The PDK used here is IHP SG13G2 with a modified .lib file: the timing, capacitance and power values were changed, while the .lef, .gds and wire RC files are unchanged. All results below are for the modified .lib, and differ from what the original PDK gives.

--- config.mk ---
export PLATFORM = ihp-sg13g2
export DESIGN_NAME = usb_rx_byte_assembler
export DESIGN_NICKNAME = d
export VERILOG_FILES = /design/src/rtl/usb_rx_byte_assembler.sv
export SDC_FILE = /design/constraint.sdc
export NUM_CORES = 1
export LEC_CHECK = 0
export ABC_CLOCK_PERIOD_IN_PS = 2750
export CORE_UTILIZATION = 50
export DETAILED_ROUTE_END_ITERATION = 16
export DONT_BUFFER_PORTS = 1
export GPL_TIMING_DRIVEN = 0
export LIB_FILES = /design/modified/sg13g2_stdcell_typ_1p20V_25C.lib
export PLACE_DENSITY = 0.73
export SLEW_MARGIN = 40
export SYNTH_ARGS = -nofsm -noshare
export SYNTH_HDL_FRONTEND = slang
export SYNTH_SLANG_ARGS = --single-unit
--- constraint.sdc ---
create_clock -name clk -period 2.75 [get_ports clk]
set_clock_uncertainty 0.05 [all_clocks]
set_input_delay 0.275 -clock clk [delete_from_list [all_inputs] [get_ports clk]]
set_output_delay 0.275 -clock clk [all_outputs]
set_load 0.03 [all_outputs]
--- src/rtl/usb_rx_byte_assembler.sv ---
// usb_rx_byte_assembler: LSB-first USB Rx byte assembler with SYNC strip and EOP framing; define USB_RX_SYNC_CHECK_EN to require SYNC==0x80
module usb_rx_byte_assembler #(
  parameter int MAX_BYTES = 64
) (
  input  logic                           clk,
  input  logic                           n_rst,
  input  logic                           d_orig,
  input  logic                           shift_enable,
  input  logic                           shift_stop,
  input  logic                           rx_start,
  input  logic                           eop,
  output logic [7:0]                     rx_data,
  output logic                           byte_ready,
  output logic                           rx_active,
  output logic                           rx_done,
  output logic                           rx_error,
  output logic [$clog2(MAX_BYTES+1)-1:0] byte_count
);
  localparam int CW = $clog2(MAX_BYTES+1);
  localparam logic [CW-1:0] MAXC = CW'(MAX_BYTES);
  typedef enum logic [2:0] {IDLE, SYNC, DATA, DONE, ERROR} state_t;
  state_t state;
  logic [7:0] sr;
  logic [2:0] bit_cnt;
  logic acc, last, sync_ok;
  logic [7:0] nb;
  assign acc = shift_enable & ~shift_stop;
  assign last = acc && bit_cnt == 3'd7;
  assign nb = {d_orig, sr[7:1]};
  assign rx_active = state == SYNC || state == DATA;
  assign rx_done = state == DONE;
`ifdef USB_RX_SYNC_CHECK_EN
  assign sync_ok = nb == 8'h80;
`else
  assign sync_ok = 1'b1;
`endif
  always_ff @(posedge clk or negedge n_rst) begin
    if (!n_rst) begin
      state <= IDLE;
      sr <= '0;
      bit_cnt <= '0;
      rx_data <= '0;
      byte_ready <= 1'b0;
      rx_error <= 1'b0;
      byte_count <= '0;
    end else begin
      byte_ready <= 1'b0;
      case (state)
        IDLE, ERROR: if (rx_start) begin
          state <= SYNC;
          sr <= '0;
          bit_cnt <= '0;
          byte_count <= '0;
          rx_error <= 1'b0;
        end
        SYNC: if (eop) begin
          state <= ERROR;
          rx_error <= 1'b1;
        end else if (acc) begin
          sr <= nb;
          bit_cnt <= bit_cnt + 3'd1;
          if (last) begin
            state <= sync_ok ? DATA : ERROR;
            rx_error <= ~sync_ok;
          end
        end
        DATA: if (eop) begin
          state <= bit_cnt == 3'd0 ? DONE : ERROR;
          rx_error <= rx_error | (bit_cnt != 3'd0);
        end else if (acc) begin
          sr <= nb;
          bit_cnt <= bit_cnt + 3'd1;
          if (last && byte_count < MAXC) begin
            rx_data <= nb;
            byte_ready <= 1'b1;
            byte_count <= byte_count + 1'b1;
          end else if (last) rx_error <= 1'b1;
        end
        default: state <= IDLE;
      endcase
    end
  end
endmodule

--- ihp-sg13g2_excerpts/config.mk ---
# From ihp-sg13g2/config.mk (excerpt)
# The design's config.mk overrides what is set with ?=.
export DONT_USE_CELLS += \
sg13g2_lgcp_1 \
sg13g2_sighold \
sg13g2_slgcp_1 \
sg13g2_dfrbp_2
export IO_PLACER_V ?= Metal2
export IO_PLACER_H ?= Metal3
export CORE_MARGIN ?= 17.5
export PLACE_DENSITY ?= 0.65
export MIN_ROUTING_LAYER    ?= Metal2
export MAX_ROUTING_LAYER    ?= Metal5
--- ihp-sg13g2_excerpts/tech.lef ---
# From ihp-sg13g2/lef/sg13g2_tech.lef (excerpt)
LAYER Metal1
  TYPE ROUTING ;
  DIRECTION HORIZONTAL ;
  PITCH 0.42 ;
  WIDTH 0.16 ;
END Metal1
LAYER Metal2
  TYPE ROUTING ;
  DIRECTION VERTICAL ;
  PITCH 0.48 ;
  WIDTH 0.20 ;
END Metal2
LAYER Metal3
  TYPE ROUTING ;
  DIRECTION HORIZONTAL ;
  PITCH 0.42 ;
  WIDTH 0.20 ;
END Metal3
LAYER Metal4
  TYPE ROUTING ;
  DIRECTION VERTICAL ;
  PITCH 0.48 ;
  WIDTH 0.20 ;
END Metal4
LAYER Metal5
  TYPE ROUTING ;
  DIRECTION HORIZONTAL ;
  PITCH 0.42 ;
  WIDTH 0.20 ;
END Metal5
# From ihp-sg13g2/lef/sg13g2_stdcell.lef (excerpt)
SITE CoreSite
  CLASS CORE ;
  SIZE 0.48 BY 3.78 ;
END CoreSite
--- ihp-sg13g2_excerpts/setRC.tcl ---
# From ihp-sg13g2/setRC.tcl (excerpt)
# kohm/um and pF/um, for estimates until the routed wires are extracted.
set_layer_rc -layer Metal2 -resistance 2.53519E-03 -capacitance 1.69121E-04
set_layer_rc -layer Metal3 -resistance 1.54329E-03 -capacitance 1.82832E-04
set_layer_rc -layer Metal4 -resistance 6.31424E-04 -capacitance 1.66454E-04
set_layer_rc -layer Metal5 -resistance 6.84051E-04 -capacitance 8.57431E-05
set_wire_rc -signal -resistance 2.07259E-03 -capacitance 1.73072E-04
set_wire_rc -clock -resistance 2.48603E-03 -capacitance 1.44812E-04
--- ihp-sg13g2_excerpts/modified/cells.lib ---
/* modified .lib (not the original values) */
/* An excerpt, not the whole library; the values are the modified ones that the flow read. It holds,
   for a selection of cell families, the type with the most total area after synthesis of the first
   run. It also covers part of the worst setup path after layout of the first run. Delay tables are
   given for some arcs of that path, cut to the rows and columns near its slews and loads. Further
   tables are examples, with their first few index points only. Other cells, attributes and tables
   are omitted. */
/* /design/modified/sg13g2_stdcell_typ_1p20V_25C.lib (modified) */
library (sg13g2_stdcell_typ_1p20V_25C) {
  delay_model : table_lookup;
  capacitive_load_unit (1,pf);
  leakage_power_unit : "1pW";
  time_unit : "1ns";
  voltage_unit : "1V";
  nom_voltage : 1.2;
  power_lut_template (POWER_7x7ds1) {
    variable_1 : input_transition_time;
    variable_2 : total_output_net_capacitance;
  }
  lu_table_template (TIMING_DELAY_7x7ds1) {
    variable_1 : input_net_transition;
    variable_2 : total_output_net_capacitance;
  }
  power_lut_template (passive_POWER_7x1ds1) {
    variable_1 : input_transition_time;
  }
  cell (sg13g2_a221oi_1) {
    area : 14.5152;
    cell_leakage_power : 271.512;
    pin (Y) {
      direction : "output";
      function : "!((A1*A2)+(B1*B2)+C1)";
      timing () {
        related_pin : "A1";
        timing_sense : negative_unate;
        timing_type : combinational;
        cell_rise (TIMING_DELAY_7x7ds1) {
          index_1 ("0.0186, 0.0966, 0.174");
          index_2 ("0.001, 0.0234");
          values ( \
            "0.0982468, 0.282762", \
            "0.124326, 0.310776", \
            "0.142426, 0.331893" \
          );
        }
      }
    }
    pin (A1) {
      direction : "input";
      capacitance : 0.00255123;
    }
    pin (A2) {
      direction : "input";
      capacitance : 0.00258212;
    }
    pin (B1) {
      direction : "input";
      capacitance : 0.0025151;
    }
    pin (B2) {
      direction : "input";
      capacitance : 0.00259771;
    }
    pin (C1) {
      direction : "input";
      capacitance : 0.00245607;
    }
  }
  cell (sg13g2_and2_1) {
    area : 9.072;
    cell_leakage_power : 326.136;
    pin (X) {
      direction : "output";
      function : "(A*B)";
      timing () {
        related_pin : "A";
        timing_sense : positive_unate;
        timing_type : combinational;
        cell_rise (TIMING_DELAY_7x7ds1) {
          index_1 ("0.0186, 0.0966");
          index_2 ("0.001, 0.0234, 0.039");
          values ( \
            "0.0437563, 0.0891541, 0.117998", \
            "0.0650016, 0.111042, 0.139836" \
          );
        }
      }
    }
    pin (A) {
      direction : "input";
      capacitance : 0.00213575;
    }
    pin (B) {
      direction : "input";
      capacitance : 0.00213034;
    }
  }
  cell (sg13g2_buf_1) {
    area : 7.2576;
    cell_leakage_power : 206.293;
    pin (X) {
      direction : "output";
      function : "A";
      timing () {
        related_pin : "A";
        timing_sense : positive_unate;
        timing_type : combinational;
        cell_rise (TIMING_DELAY_7x7ds1) {
          index_1 ("0.0186, 0.0966");
          index_2 ("0.001, 0.0234, 0.039");
          values ( \
            "0.0308146, 0.0714953, 0.0985124", \
            "0.0514441, 0.0925214, 0.119582" \
          );
        }
        cell_fall (TIMING_DELAY_7x7ds1) {
          index_1 ("0.0186, 0.0966, 0.174");
          index_2 ("0.001, 0.0234, 0.039");
          values ( \
            "0.0326729, 0.0668924, 0.0885199", \
            "0.0529984, 0.0881243, 0.109793", \
            "0.065361, 0.101348, 0.123084" \
          );
        }
      }
    }
    pin (A) {
      direction : "input";
      capacitance : 0.00262553;
    }
  }
  cell (sg13g2_dfrbpq_1) {
    area : 48.9888;
    cell_leakage_power : 1230.34;
    pin (Q) {
      direction : "output";
      function : "IQ";
      timing () {
        related_pin : "CLK";
        timing_sense : non_unate;
        timing_type : rising_edge;
        cell_fall (TIMING_DELAY_7x7ds1) {
          index_1 ("0.0186, 0.0966, 0.174");
          index_2 ("0.001, 0.0234");
          values ( \
            "0.129599, 0.175659", \
            "0.161191, 0.207357", \
            "0.182429, 0.22857" \
          );
        }
      }
    }
    pin (CLK) {
      direction : "input";
      capacitance : 0.00282507;
      internal_power () {
        rise_power (passive_POWER_7x1ds1) {
          index_1 ("0.0186, 0.0966, 0.174");
          values ( \
            "0.0141399, 0.0136454, 0.0136792" \
          );
        }
      }
    }
    pin (D) {
      direction : "input";
      capacitance : 0.00144801;
    }
    pin (RESET_B) {
      direction : "input";
      capacitance : 0.00518839;
    }
    ff (IQ,IQN) {
      clear : "RESET_B'";
      clocked_on : "CLK";
      next_state : "D";
    }
  }
  cell (sg13g2_inv_1) {
    area : 5.4432;
    cell_leakage_power : 80.6441;
    pin (Y) {
      direction : "output";
      function : "!(A)";
      timing () {
        related_pin : "A";
        timing_sense : negative_unate;
        timing_type : combinational;
        cell_rise (TIMING_DELAY_7x7ds1) {
          index_1 ("0.0186, 0.0966, 0.174");
          index_2 ("0.001, 0.0234");
          values ( \
            "0.0146009, 0.0602768", \
            "0.0282817, 0.0904391", \
            "0.0351161, 0.114331" \
          );
        }
      }
    }
    pin (A) {
      direction : "input";
      capacitance : 0.00278143;
    }
  }
  cell (sg13g2_mux2_1) {
    area : 18.144;
    cell_leakage_power : 527.165;
    pin (X) {
      direction : "output";
      function : "(!S*A0)+(S*A1)";
      timing () {
        related_pin : "A0";
        timing_sense : positive_unate;
        timing_type : combinational;
        cell_rise (TIMING_DELAY_7x7ds1) {
          index_1 ("0.0186, 0.0966");
          index_2 ("0.001, 0.0234, 0.039");
          values ( \
            "0.0404365, 0.076582, 0.0993018", \
            "0.0586134, 0.0949291, 0.117698" \
          );
        }
      }
      internal_power () {
        related_pin : "S";
        rise_power (POWER_7x7ds1) {
          index_1 ("0.0186, 0.0966, 0.174");
          index_2 ("0.001, 0.0234, 0.039");
          values ( \
            "0.0112552, 0.0117271, 0.0117612", \
            "0.0111419, 0.0115899, 0.0116624", \
            "0.0111032, 0.0114635, 0.0115398" \
          );
        }
      }
    }
    pin (A0) {
      direction : "input";
      capacitance : 0.00305861;
    }
    pin (A1) {
      direction : "input";
      capacitance : 0.00317307;
    }
    pin (S) {
      direction : "input";
      capacitance : 0.00555534;
    }
  }
  cell (sg13g2_nand2_1) {
    area : 7.2576;
    cell_leakage_power : 169.803;
    pin (Y) {
      direction : "output";
      function : "!(A*B)";
      timing () {
        related_pin : "A";
        timing_sense : negative_unate;
        timing_type : combinational;
        cell_rise (TIMING_DELAY_7x7ds1) {
          index_1 ("0.0186, 0.0966");
          index_2 ("0.001, 0.0234, 0.039");
          values ( \
            "0.0211277, 0.0807801, 0.120989", \
            "0.0406462, 0.120447, 0.162091" \
          );
        }
      }
    }
    pin (A) {
      direction : "input";
      capacitance : 0.00251076;
    }
    pin (B) {
      direction : "input";
      capacitance : 0.00259096;
    }
  }
  cell (sg13g2_nor2_1) {
    area : 7.2576;
    cell_leakage_power : 202.333;
    pin (Y) {
      direction : "output";
      function : "!(A+B)";
      timing () {
        related_pin : "A";
        timing_sense : negative_unate;
        timing_type : combinational;
        cell_fall (TIMING_DELAY_7x7ds1) {
          index_1 ("0.0186, 0.0966");
          index_2 ("0.001, 0.0234");
          values ( \
            "0.0221294, 0.0674604", \
            "0.0452643, 0.108457" \
          );
        }
      }
    }
    pin (A) {
      direction : "input";
      capacitance : 0.00377044;
    }
    pin (B) {
      direction : "input";
      capacitance : 0.00361963;
    }
  }
  cell (sg13g2_nor2b_1) {
    area : 9.072;
    pin (Y) {
      direction : "output";
      function : "!(A+!B_N)";
      timing () {
        related_pin : "A";
        timing_sense : negative_unate;
        timing_type : combinational;
        cell_rise (TIMING_DELAY_7x7ds1) {
          index_1 ("0.0186, 0.0966, 0.174");
          index_2 ("0.001, 0.0234");
          values ( \
            "0.0310834, 0.147917", \
            "0.0512636, 0.178957", \
            "0.0621423, 0.208386" \
          );
        }
      }
    }
    pin (A) {
      direction : "input";
      capacitance : 0.00362512;
    }
    pin (B_N) {
      direction : "input";
      capacitance : 0.00280975;
    }
  }
  cell (sg13g2_o21ai_1) {
    area : 9.072;
    cell_leakage_power : 281.141;
    pin (Y) {
      direction : "output";
      function : "!((A1+A2)*B1)";
      timing () {
        related_pin : "A1";
        timing_sense : negative_unate;
        timing_type : combinational;
        cell_rise (TIMING_DELAY_7x7ds1) {
          index_1 ("0.0186, 0.0966");
          index_2 ("0.001, 0.0234, 0.039");
          values ( \
            "0.05481, 0.183374, 0.271407", \
            "0.0781856, 0.209946, 0.298211" \
          );
        }
      }
      internal_power () {
        related_pin : "B1";
        rise_power (POWER_7x7ds1) {
          index_1 ("0.0186, 0.0966");
          index_2 ("0.001, 0.0234, 0.039");
          values ( \
            "0.00200232, 0.00260952, 0.00260051", \
            "0.00182099, 0.00233046, 0.00237654" \
          );
        }
      }
    }
    pin (A1) {
      direction : "input";
      capacitance : 0.00337155;
    }
    pin (A2) {
      direction : "input";
      capacitance : 0.0033406;
    }
    pin (B1) {
      direction : "input";
      capacitance : 0.00320963;
    }
  }
  cell (sg13g2_or3_1) {
    area : 12.7008;
    cell_leakage_power : 157.281;
    pin (X) {
      direction : "output";
      function : "(A+B+C)";
      timing () {
        related_pin : "A";
        timing_sense : positive_unate;
        timing_type : combinational;
        cell_rise (TIMING_DELAY_7x7ds1) {
          index_1 ("0.0186, 0.0966");
          index_2 ("0.001, 0.0234");
          values ( \
            "0.0619741, 0.126909", \
            "0.101224, 0.166538" \
          );
        }
      }
    }
    pin (A) {
      direction : "input";
      capacitance : 0.00295742;
    }
    pin (B) {
      direction : "input";
      capacitance : 0.0028815;
    }
    pin (C) {
      direction : "input";
      capacitance : 0.00273951;
    }
  }
}
# results with the modified .lib
After elaboration in Yosys (flattened, before gate mapping). Index checks and enable logic that the tools add are counted. Widths: inputs -> output; s select.

Output and inout port bits: 19. Logic and storage cells: 80. Register bits after elaboration: 31. Bits of input ports: 7.

$lt $le $gt $ge: 1. Eq/ne operators: 17. Bitwise gates (word level): 4. Reduce and logical (&&, ||, !) cells: 16. $add $sub $neg: 2. Mux-type cells: 33.

Operators with widths (number): $mux 7 (4); $mux 3 (9); $mux 8 (3); $pmux 8 s2 (1); $ne 3x3->1 const B (5); $pmux 7 s2 (1); $mux 1 (12); $reduce_and 4->1 (3); $ne 2x2->1 const B (5); $pmux 3 s3 (1); $add 7x1->7 const B (1); $lt 7x7->1 const B (1); $reduce_and 7->1 (1); $eq 3x2->1 const B (2); $eq 3x3->1 const B (2); $logic_not 3->1 (2); $pmux 3 s2 (1); $reduce_bool 3->1 (2); $reduce_and 5->1 (1); $ne 2x1->1 const B (2); $reduce_bool 2->1 (2); $reduce_or 2->1 (2); $add 3x1->3 const B (1); $eq 3x1->1 const B (1); 6 further kinds (8).

Logic depth before layout (Yosys ltp). Gate-level depths: netlist of the first run.

Depth after elaboration: 8. Gate-level depth with buffers: 6. Mapped depth without buffers: 5.

Worst setup path before layout of the first run. OpenSTA, ideal clock, no wires.

Path type: register to output. Start point: reg state[0]. End point: out rx_active. Setup slack: 1747 ps. Cell stages (with the launch flop): 5. Data required time: 2425 ps. Buffers on the path: 1. Arrival time: 678 ps. Path through: dfrbpq_1 buf_1 nor2b_1 nor2_1 nor2_1.

Cells in the longest elaborated chain, start to end: 2. Elaborated cells on any way between the ends: 3. Classes of those cells: eq/ne: 2; reduce/logical: 1.

Ends and longest elaborated chain: from (decl) (RTL line 22) `state_t state;`; from (signal assigned) (RTL line 63) `state <= sync_ok ? DATA : ERROR;`; from (signal assigned) (RTL line 68) `state <= bit_cnt == 3'd0 ? DONE : ERROR;`; $eq 3x1->1 / $eq 3x2->1 (equally long branches) (RTL line 30) `assign rx_active = state == SYNC || state == DATA;`; $logic_or 1x1->1 (*) (RTL line 30); to (decl) (RTL line 14) `output logic rx_active,`.

Mark *: on every way between the ends. The rest lies on a longest branch, timed or not.

Worst setup path in the final report of the first run. Same ends and word-level chain as after synthesis.

Use of the excerpt's cells after synthesis of the first run.
Instances and area: dfrbpq_1 (number 30, total area 1469.7 µm²); o21ai_1 (number 25, total area 226.8 µm²); mux2_1 (number 9, total area 163.3 µm²); and2_1 (number 17, total area 154.2 µm²); nand2_1 (number 17, total area 123.4 µm²); a221oi_1 (number 8, total area 116.1 µm²); nor2_1 (number 13, total area 94.3 µm²); inv_1 (number 12, total area 65.3 µm²); nor2b_1 (number 6, total area 54.4 µm²); buf_1 (number 7, total area 50.8 µm²); or3_1 (number 3, total area 38.1 µm²); other types (17) (number 47, total area 504.3 µm²); all cells (number 194, total area 3060.8 µm²).

Slew, load and delay along the final worst setup path of the first run. Extracted parasitics: loads include the wires, and delays are computed at the effective capacitance, not at the whole load.

Path type: register to output. Launch clock arrival: 0.1294 ns.

Arc by arc: dfrbpq_1 (arc CLK to Q, edge in and out rise to fall, wire delay to the input 0.0000 ns, input slew 0.0219 ns, fanout 2, load capacitance 0.0115 pF, arc delay 0.1524 ns); buf_1 (arc A to X, edge in and out fall to fall, wire delay to the input 0.0000 ns, input slew 0.0366 ns, fanout 3, load capacitance 0.0140 pF, arc delay 0.0572 ns); buf_1 (arc A to X, edge in and out fall to fall, wire delay to the input 0.0002 ns, input slew 0.0322 ns, fanout 8, load capacitance 0.0307 pF, arc delay 0.0806 ns); nor2b_1 (arc A to Y, edge in and out fall to rise, wire delay to the input 0.0002 ns, input slew 0.0625 ns, fanout 2, load capacitance 0.0069 pF, arc delay 0.0750 ns); buf_1 (arc A to X, edge in and out rise to rise, wire delay to the input 0.0000 ns, input slew 0.0701 ns, fanout 3, load capacitance 0.0147 pF, arc delay 0.0695 ns); buf_1 (arc A to X, edge in and out rise to rise, wire delay to the input 0.0001 ns, input slew 0.0426 ns, fanout 8, load capacitance 0.0315 pF, arc delay 0.0918 ns); nor2_1 (arc A to Y, edge in and out rise to fall, wire delay to the input 0.0003 ns, input slew 0.0832 ns, fanout 1, load capacitance 0.0043 pF, arc delay 0.0502 ns); nor2_1 (arc B to Y, edge in and out fall to rise, wire delay to the input 0.0000 ns, input slew 0.0317 ns, fanout 1, load capacitance 0.0351 pF, arc delay 0.2117 ns).

Arrival time: 0.9195 ns. Data required time: 2.4250 ns. Setup slack: 1.5055 ns.

# results with the modified .lib
==> impl_metrics.toml, run 1 <==
[grt]
antenna_found_initial = 0
grt_max_degree = 31
grt_remaining_overflow = 0
grt_usage = 0.0627
grt_pass1_vias = 1413
grt_pass1_wl_microns = 8740

[final_layout]
diodes = 0
n_fill_cell = 321
final_cells = 213
drive_gt1_frac = 0.0845
final_nets = 220
synthToLayoutAreaGrowth_pct = 6.76

[clock_network]
root_buffer = "buf_4"
insertion_delay_ps = 130
cts_hold_buf = 0
cts_tree = "built"
cts_buffers = 9
cts_setup_buffers = 0
cts.repair.resized = 0
clockBufferDepth = 2
cts_max_level = 3
clk_transition_reported_paths_ps = 20
cts_sinks = 30

[critical_path]
critical_path_class = "reg -> out"
required_ps = 2420
crit_fanout = 8
start_kind = "flip-flop"
rr_worst_depth = 7
cp.arrival_ps = 920
end_kind = "output port"

[sta]
maxSlewViolCount = 0
setup_viol = 0
drv_fanout = 0
slew_headroom = 0.876
final.setup.tns_ps = 0
fmax_mhz = 804
grt_setup_unrepaired = "false"
hold_viol = 0
finalCritPeriodShare = 0.453
period_minus_slack_ps = 1240
tightest_slew_ps = 311

[worst_hold_path]
hold_depth = 1
hold_class = "in -> reg"

[routing]
wl_metal4_microns = 193
drc = 0
drt_wl_total_microns = 5510
wl_per_cell_microns = 25.9
drt_iter0_markers = 60
vias_per_cell = 6.71
vias = 1429
routed-wl-metal3_microns = 2360
antenna_left = 0
wl_metal2_microns = 2960
first_pass_iters = 4

[job]
drv_cap = 0

[placement]
portBuffers = 0
placed_cells = 202
hpwlAfterDp_microns = 4190
routabilityCongestion = 0.479

[die]
n_tap_cell = 0
num_io_pins = 26
die_area_sq_um = 12800
chipHeight_microns = 113
rows = 20
die_x_microns = 113
core_area_sq_um = 5880
start_util = 0.521

[run_status]
outcome = "completed"

[logic_synthesis]
syn_nets = 201
syn_inst = 194
synth-seq-cells = 30
ys_seq_area_frac = 0.480
syn-cell-area_sq_um = 3060
yosysWarnings = 1
yosysUniqueCellTypes = 28
syn_area_per_cell_sq_um = 15.8

[pwr]
peakVddDrop_uv = 6090
p_leak_nw = 435
power_density_nw_per_um2 = 423
## power breakdown
group          switching [W]  total (W)  internal [W]
sequential         0.0000442   0.000881      0.000837
clock               0.000105   0.000286      0.000181
combinational       0.000132   0.000216     0.0000835
## area by class of cell
| type | count | area, sq um | share of cell area |
|---|---|---|---|
| Sequential cell | 30 | 1470 | 0.450 |
| Multi-Input combinational cell | 142 | 1430 | 0.439 |
| Clock buffer | 11 | 149 | 0.0455 |
| Inverter | 14 | 83.5 | 0.0255 |
| Buffer | 8 | 74.4 | 0.0228 |
| Timing Repair Buffer | 8 | 58.1 | 0.0178 |
## state kept, by name, summed over array words and instances, names as in the netlist
name,flops
rx_data,8
byte_count,7
sr,7
bit_cnt,3
state,3
byte_ready,1
rx_error,1
## layer usage
metal,vias up,part of all wire,track usage
Metal5,-,0,0
Metal4,0,0.035,0
Metal3,52,0.43,0.0914
Metal2,632,0.54,0.169
Metal1,745,-,-
## worst paths after layout
kind | from | to | slack [ps]
setup / recovery | state[0]$_DFFE_PN0P_ | rx_active | 1510
hold / removal | d_orig | rx_data[7]$_DFFE_PN0P_ | 170
setup reg to reg | state[1]$_DFFE_PN0P_ | rx_data[6]$_DFFE_PN0P_ | 1640
hold reg to reg | sr[1]$_DFFE_PN0P_ | rx_data[0]$_DFFE_PN0P_ | 180
max in group asynchronous | n_rst | rx_data[2]$_DFFE_PN0P_ | 2440
min in group asynchronous | n_rst | bit_cnt[2]$_DFFE_PN0P_ | 180
## Yosys cell counts (all sizes together)
| cell type | number | area share |
|---|---|---|
| and4 | 1 | 0.0047 |
| a22oi | 3 | 0.011 |
| mux2 | 9 | 0.053 |
| nor2 | 13 | 0.031 |
| o21ai | 25 | 0.074 |
| and3 | 3 | 0.012 |
| nand3 | 9 | 0.027 |
| buf | 8 | 0.024 |
| nand2b | 5 | 0.015 |
| nand2 | 18 | 0.044 |
| or2 | 1 | 0.0036 |
| dfrbpq | 30 | 0.48 |
| nand4 | 2 | 0.0071 |
| a21oi | 5 | 0.015 |
| nor3 | 7 | 0.023 |
| nor4 | 5 | 0.021 |
| nand3b | 2 | 0.0083 |
| or3 | 3 | 0.012 |
| nor2b | 6 | 0.018 |
| and2 | 17 | 0.050 |
| a221oi | 8 | 0.038 |
| inv | 14 | 0.027 |
## through the flow
step                cell area [sq um]  worst slack, ps   util  power, W  hold WS (ps)
floorplan                        3060             1750      -   0.00104           164
global placement                 3060             1600  0.521   0.00107           171
detailed placement               3120             1590  0.531   0.00110           173
CTS                              3270             1490  0.556   0.00139           170
global route                     3270             1400  0.556   0.00144           160
finish                           3270             1510  0.556   0.00138           175
## kinds of logic (layout without fill, tap and decap cells)
kind of cell    after synthesis  count (layout)  share of synthesized area
simple gates                 92              92                      0.277
compound gates               41              41                      0.137
flops                        30              30                      0.480
buf+inv                      22              41                     0.0516
mux                           9               9                     0.0534
## critical path, cell delays in order (launching register included)
cell	delay, ps
dfrbpq_1	150
buf_1	60
buf_1	80
nor2b_1	80
buf_1	70
buf_1	90
nor2_1	50
nor2_1	210
## cells in the final DEF, fill, tap and decap left out, types with 2 or more instances in the layout
master / synthesis / routed
a21oi_1: 5 / 5
a221oi_1: 8 / 8
a22oi_1: 3 / 3
and2_1: 17 / 17
and3_1: 3 / 3
buf_1: 7 / 15
buf_2: 0 / 2
buf_4: 0 / 9
dfrbpq_1: 30 / 30
inv_1: 12 / 12
mux2_1: 9 / 9
nand2_1: 17 / 17
nand2b_1: 5 / 5
nand3_1: 9 / 9
nand3b_1: 2 / 2
nand4_1: 2 / 2
nor2_1: 13 / 13
nor2b_1: 6 / 6
nor3_1: 6 / 6
nor4_1: 4 / 4
o21ai_1: 25 / 25
or3_1: 3 / 3
No activity file was read; power rests on OpenSTA's default activity.
==> run 2, diff against run 1 <==
--- a/config.mk
+++ b/config.mk
@@ -5,13 +5,13 @@
 export SDC_FILE = /design/constraint.sdc
 export NUM_CORES = 1
 export LEC_CHECK = 0
-export ABC_CLOCK_PERIOD_IN_PS = 2750
+export ABC_CLOCK_PERIOD_IN_PS = 1080
 export CORE_UTILIZATION = 50
 export DETAILED_ROUTE_END_ITERATION = 16
 export DONT_BUFFER_PORTS = 1
 export GPL_TIMING_DRIVEN = 0
 export LIB_FILES = /design/modified/sg13g2_stdcell_typ_1p20V_25C.lib
-export PLACE_DENSITY = 0.73
+export PLACE_DENSITY = 0.76
 export SLEW_MARGIN = 40
 export SYNTH_ARGS = -nofsm -noshare
 export SYNTH_HDL_FRONTEND = slang
==> constraint.sdc (replaced) <==
create_clock -name clk -period 1.08 [get_ports clk]
set_clock_uncertainty 0.05 [all_clocks]
set_input_delay 0.108 -clock clk [delete_from_list [all_inputs] [get_ports clk]]
set_output_delay 0.108 -clock clk [all_outputs]
set_load 0.03 [all_outputs]
# results with the modified .lib
==> impl_metrics.toml, run 2 (same netlist as run 1, synthesis figures left out) <==
[pwr]
switching_share = 0.206
switchingPower_w = 0.000732
power_density_nw_per_um2 = 1050
clkPwrFrac = 0.208
p_leak_nw = 418
seqPwrFrac = 0.630
p_comb_frac = 0.162
internal-power_w = 0.00283
peakVddDrop_uv = 5220

[die]
num_io_pins = 26
start_util = 0.521
chipHeight_microns = 113
die_x_microns = 113
die_area_sq_um = 12800
core_area_sq_um = 5880
n_tap_cell = 0
rows = 20

[final_layout]
layout_commonest_cell = "dfrbpq_1"
largest_register_ffs = 8
final_nets = 229
largest-register = "rx_data"
postLayoutCoreUtil = 0.574
synthToLayoutAreaGrowth_pct = 10.3
diodes = 0
final_cell_mix = "dfrbpq_1, o21ai_1, buf_1, and2_1, nand2_1"
biggestRegsByFlops = "rx_data x8, byte_count x7, sr x7"
drive_gt1_frac = 0.126

[routing]
drc = 0
vias_per_cell = 6.61
wl_per_cell_microns = 24.5
antenna_left = 0
vias = 1468
first_pass_iters = 4
drt_wl_total_microns = 5440
drt_iter0_markers = 118

[sta]
setup_viol = 0
hold_viol = 0
maxSlewViolCount = 0
finalCritPeriodShare = 0.919
grt_setup_unrepaired = "false"
fmax_mhz = 1010
period_minus_slack_ps = 992
drv_fanout = 0
slew_headroom = 0.900
tightest_slew_ps = 252
setup_slack_ps = 88.0

[clock_network]
cts_tree = "built"
insertion_delay_ps = 130
root_buffer = "buf_4"
cts_buffers = 9
clk_transition_reported_paths_ps = 30
clockBufferDepth = 2
cts_max_level = 3
cts_sinks = 30

[placement]
portBuffers = 0
routabilityCongestion = 0.451
hpwlAfterDp_microns = 3880
pre_cts_slack_ps = -3.06

[grt]
grt_pass1_vias = 1353
grt_usage = 0.0605
grt_pass1_wl_microns = 8480
grt_max_degree = 31
grt_remaining_overflow = 0
antenna_found_initial = 0

[worst_hold_path]
hold_class = "in -> async"

[critical_path]
cp.arrival_ps = 970
crit_fanout = 8
required_ps = 1060
start_kind = "flip-flop"
critical_path_class = "reg -> reg"
end_kind = "flip-flop"

[run_status]
outcome = "completed"

[job]
drv_cap = 0
==> run 2: changes by cell type in the layout (fill, tap and decap cells not counted) <==
cell and change:
a21oi_1 -1, a21oi_2 +1, buf_1 +2, buf_2 +5, buf_4 +1, dlygate4sd3_1 +1, nand2_1 -1, nand2_2 +1
nor2_1 -1, nor2_2 +1, nor2b_1 -1, nor2b_2 +1
==> run 2: worst paths after layout <==
kind	cells after the start	end	slack (ps)	startpoint
setup / recovery	7	byte_count[2]$_DFFE_PN0P_	90	state[0]$_DFFE_PN0P_
hold / removal	0	bit_cnt[2]$_DFFE_PN0P_	9	n_rst
setup reg to reg	7	byte_count[2]$_DFFE_PN0P_	90	state[0]$_DFFE_PN0P_
hold reg to reg	1	rx_data[0]$_DFFE_PN0P_	170	sr[1]$_DFFE_PN0P_
max in group asynchronous	0	sr[4]$_DFFE_PN0P_	940	n_rst
min in group clk	2	state[2]$_DFFE_PN0P_	70	eop
==> run 2: power by group through the flow <==
stage	logic, W	registers [W]	clock network [W]
after CTS	0.000546	0.00225	0.000760
after detailed placement	0.000535	0.00226	0
after global routing	0.000637	0.00226	0.000809
final	0.000575	0.00224	0.000740
after floorplan	0.000392	0.00225	0
after global placement	0.000457	0.00227	0
==> run 2: cell type report <==
class / count / area, sq um
fill: 331 / 2500
sequential: 30 / 1470
multi-input combinational: 142 / 1450
clock buffer: 11 / 149
timing repair buffer: 17 / 149
inverter: 14 / 83.5
buffer: 8 / 74.4
==> run 2: worst max-delay path, cell delays in order (launching register included) <==
cell and delay (ps):
dfrbpq_1 160, buf_1 60, buf_2 70, nor2_1 140, nand3b_1 110, buf_2 70
nor4_1 120, or3_1 110
==> run 2: metal layers <==
metal / up-vias / GRT usage / wire [microns]
Metal1: 763 / - / -
Metal4: 0 / 0.000757 / 235
Metal2: 655 / 0.167 / 2900
Metal5: - / 0 / 0
Metal3: 50 / 0.0848 / 2310
==> run 2: what timing repair did <==
item	CTS	global route
setup buffers	1	7
hold buffers	0	1
hold endpoints to repair	0	1
pin swaps	1	5
resized for setup	1	5
gates cloned	0	0
setup endpoints to repair	3	18
==> run 2: metrics by stage <==
step	total power, W	hold slack [ps]	setup TNS, ps	std cells	cell area (sq um)
final	0.00356	8.68	0	222	3370
after global routing	0.00370	-0.682	0	222	3370
after CTS	0.00355	5.06	0	214	3290
after detailed placement	0.00279	141	-4.69	202	3120
after global placement	0.00273	138	-158	194	3060
after floorplan	0.00264	136	0	194	3060
==> run 3, diff against run 2 <==
--- a/config.mk
+++ b/config.mk
@@ -7,11 +7,12 @@
 export LEC_CHECK = 0
 export ABC_CLOCK_PERIOD_IN_PS = 1080
 export CORE_UTILIZATION = 50
+export CTS_CLUSTER_SIZE = 5
 export DETAILED_ROUTE_END_ITERATION = 16
 export DONT_BUFFER_PORTS = 1
 export GPL_TIMING_DRIVEN = 0
 export LIB_FILES = /design/modified/sg13g2_stdcell_typ_1p20V_25C.lib
-export PLACE_DENSITY = 0.76
+export PLACE_DENSITY = 0.7
 export SLEW_MARGIN = 40
 export SYNTH_ARGS = -nofsm -noshare
 export SYNTH_HDL_FRONTEND = slang
# results with the modified .lib
==> impl_metrics.toml, run 3 (same netlist as run 1, synthesis figures left out) <==
[clock_network]
cts_max_level = 3
clockBufferDepth = 2
insertion_delay_ps = 130
cts_buffers = 9
root_buffer = "buf_4"
cts_tree = "built"
cts_sinks = 30
clk_transition_reported_paths_ps = 20

[die]
n_tap_cell = 0
die_area_sq_um = 12800
core_area_sq_um = 5880
die_x_microns = 113
num_io_pins = 26
start_util = 0.521
chipHeight_microns = 113
rows = 20

[routing]
antenna_left = 0
drc = 0
routed-wl-metal3_microns = 2620
wl_per_cell_microns = 25.2
drt_wl_total_microns = 5590
drt_iter0_markers = 100
vias = 1464
wl_metal2_microns = 2790
vias_per_cell = 6.59
first_pass_iters = 4
wl_metal4_microns = 179

[sta]
grt_setup_unrepaired = "false"
finalCritPeriodShare = 0.926
maxSlewViolCount = 0
slew_headroom = 0.903
setup_viol = 0
final.setup.tns_ps = 0
fmax_mhz = 1000
drv_fanout = 0
hold_viol = 0
tightest_slew_ps = 244
period_minus_slack_ps = 1000

[pwr]
p_leak_nw = 418
peakVddDrop_uv = 11300
power_density_nw_per_um2 = 1050

[final_layout]
largest_register_ffs = 8
final_cell_mix = "dfrbpq_1, o21ai_1, buf_1, nand2_1, and2_1"
synthToLayoutAreaGrowth_pct = 10.3
biggestRegsByFlops = "rx_data x8, byte_count x7, sr x7"
drive_gt1_frac = 0.126
diodes = 0
final_nets = 229
layout_commonest_cell = "dfrbpq_1"
largest-register = "rx_data"
n_fill_cell = 329
final_cells = 222

[critical_path]
cp_top_family = "simple AND/OR/NAND/NOR gates"
crit_top_cell = "nand3_1"
end_kind = "flip-flop"
start_kind = "flip-flop"
crit_path_top_delay_cell = "dfrbpq_1"
cp_cell_sequence = "nand3_1 -> buf_2 -> nor3_2 -> buf_1 -> nand3_1 -> a221oi_1"
crit_buf_inv = 2
cpPeakStageDelay_ps = 200
crit_fanout = 8
critical_path_class = "reg -> reg"
cp.arrival_ps = 960
required_ps = 1040

[grt]
grt_usage = 0.0637
grt_remaining_overflow = 0
grt_pass1_wl_microns = 8820
grt_max_degree = 31
antenna_found_initial = 0
grt_pass1_vias = 1470

[placement]
routabilityCongestion = 0.488
portBuffers = 0
placed_cells = 202
hpwlAfterDp_microns = 4020

[run_status]
outcome = "completed"

[worst_hold_path]
hold_class = "in -> async"

[job]
drv_cap = 0
## run 3: worst paths after layout
check	from	to	slack (ps)	cells after the start
min in group clk	eop	state[2]$_DFFE_PN0P_	70	2
max reg2reg	bit_cnt[0]$_DFFE_PN0P_	rx_error$_DFFE_PN0P_	80	6
max in group asynchronous	n_rst	rx_data[2]$_DFFE_PN0P_	940	0
min	n_rst	rx_error$_DFFE_PN0P_	10	0
max	bit_cnt[0]$_DFFE_PN0P_	rx_error$_DFFE_PN0P_	80	6
min reg2reg	sr[1]$_DFFE_PN0P_	rx_data[0]$_DFFE_PN0P_	180	1
## run 3: per-layer routing
metal   part of all wire  global-route usage  up-vias
Metal3              0.47               0.108       41
Metal1                 -                   -      759
Metal5                 0                   0        -
Metal4             0.032                   0        0
Metal2              0.50               0.152      664
## run 3: worst reg2reg max path: cells and delay by family, from the launching register on
family                 cells  stage delay, ps
AOI/OAI and AO/OA          1             150
buffers and inverters      2             190
DFF                        1             200
and+or+nand+nor            3             300
## run 3: cell type report
cell class,instances,area (sq um),share of cell area
sequential,30,1470,0.435
multi-input combinational,142,1450,0.430
clock buffer,11,149,0.0441
timing repair buffer,17,149,0.0441
inverter,14,83.5,0.0247
buffer,8,74.4,0.0220
## run 3: repair_timing
action / CTS / global route
hold buffers: 1 / 0
pin swaps: 1 / 5
gates resized for setup: 1 / 5
hold endpoints to repair: 1 / 0
setup buffers: 1 / 7
setup endpoints to repair: 9 / 20
## run 3: metrics by stage
| stage | util | hold WS (ps) | setup WS (ps) | power [W] | cell area [sq um] |
|---|---|---|---|---|---|
| finish | 0.574 | 10.3 | 79.6 | 0.00356 | 3370 |
| global route | 0.574 | 1.45 | 10.9 | 0.00369 | 3370 |
| CTS | 0.562 | 11.5 | 1.56 | 0.00354 | 3300 |
| detailed placement | 0.531 | 137 | -47.6 | 0.00279 | 3120 |
| global placement | 0.521 | 139 | -47.7 | 0.00274 | 3060 |
| floorplan | - | 136 | 151 | 0.00264 | 3060 |
## run 3: power breakdown
part | internal [W] | total (W) | switching [W]
Combinational | 0.000238 | 0.000589 | 0.000351
Sequential | 0.00213 | 0.00224 | 0.000106
Clock | 0.000460 | 0.000730 | 0.000270
Total | 0.00283 | 0.00356 | 0.000727
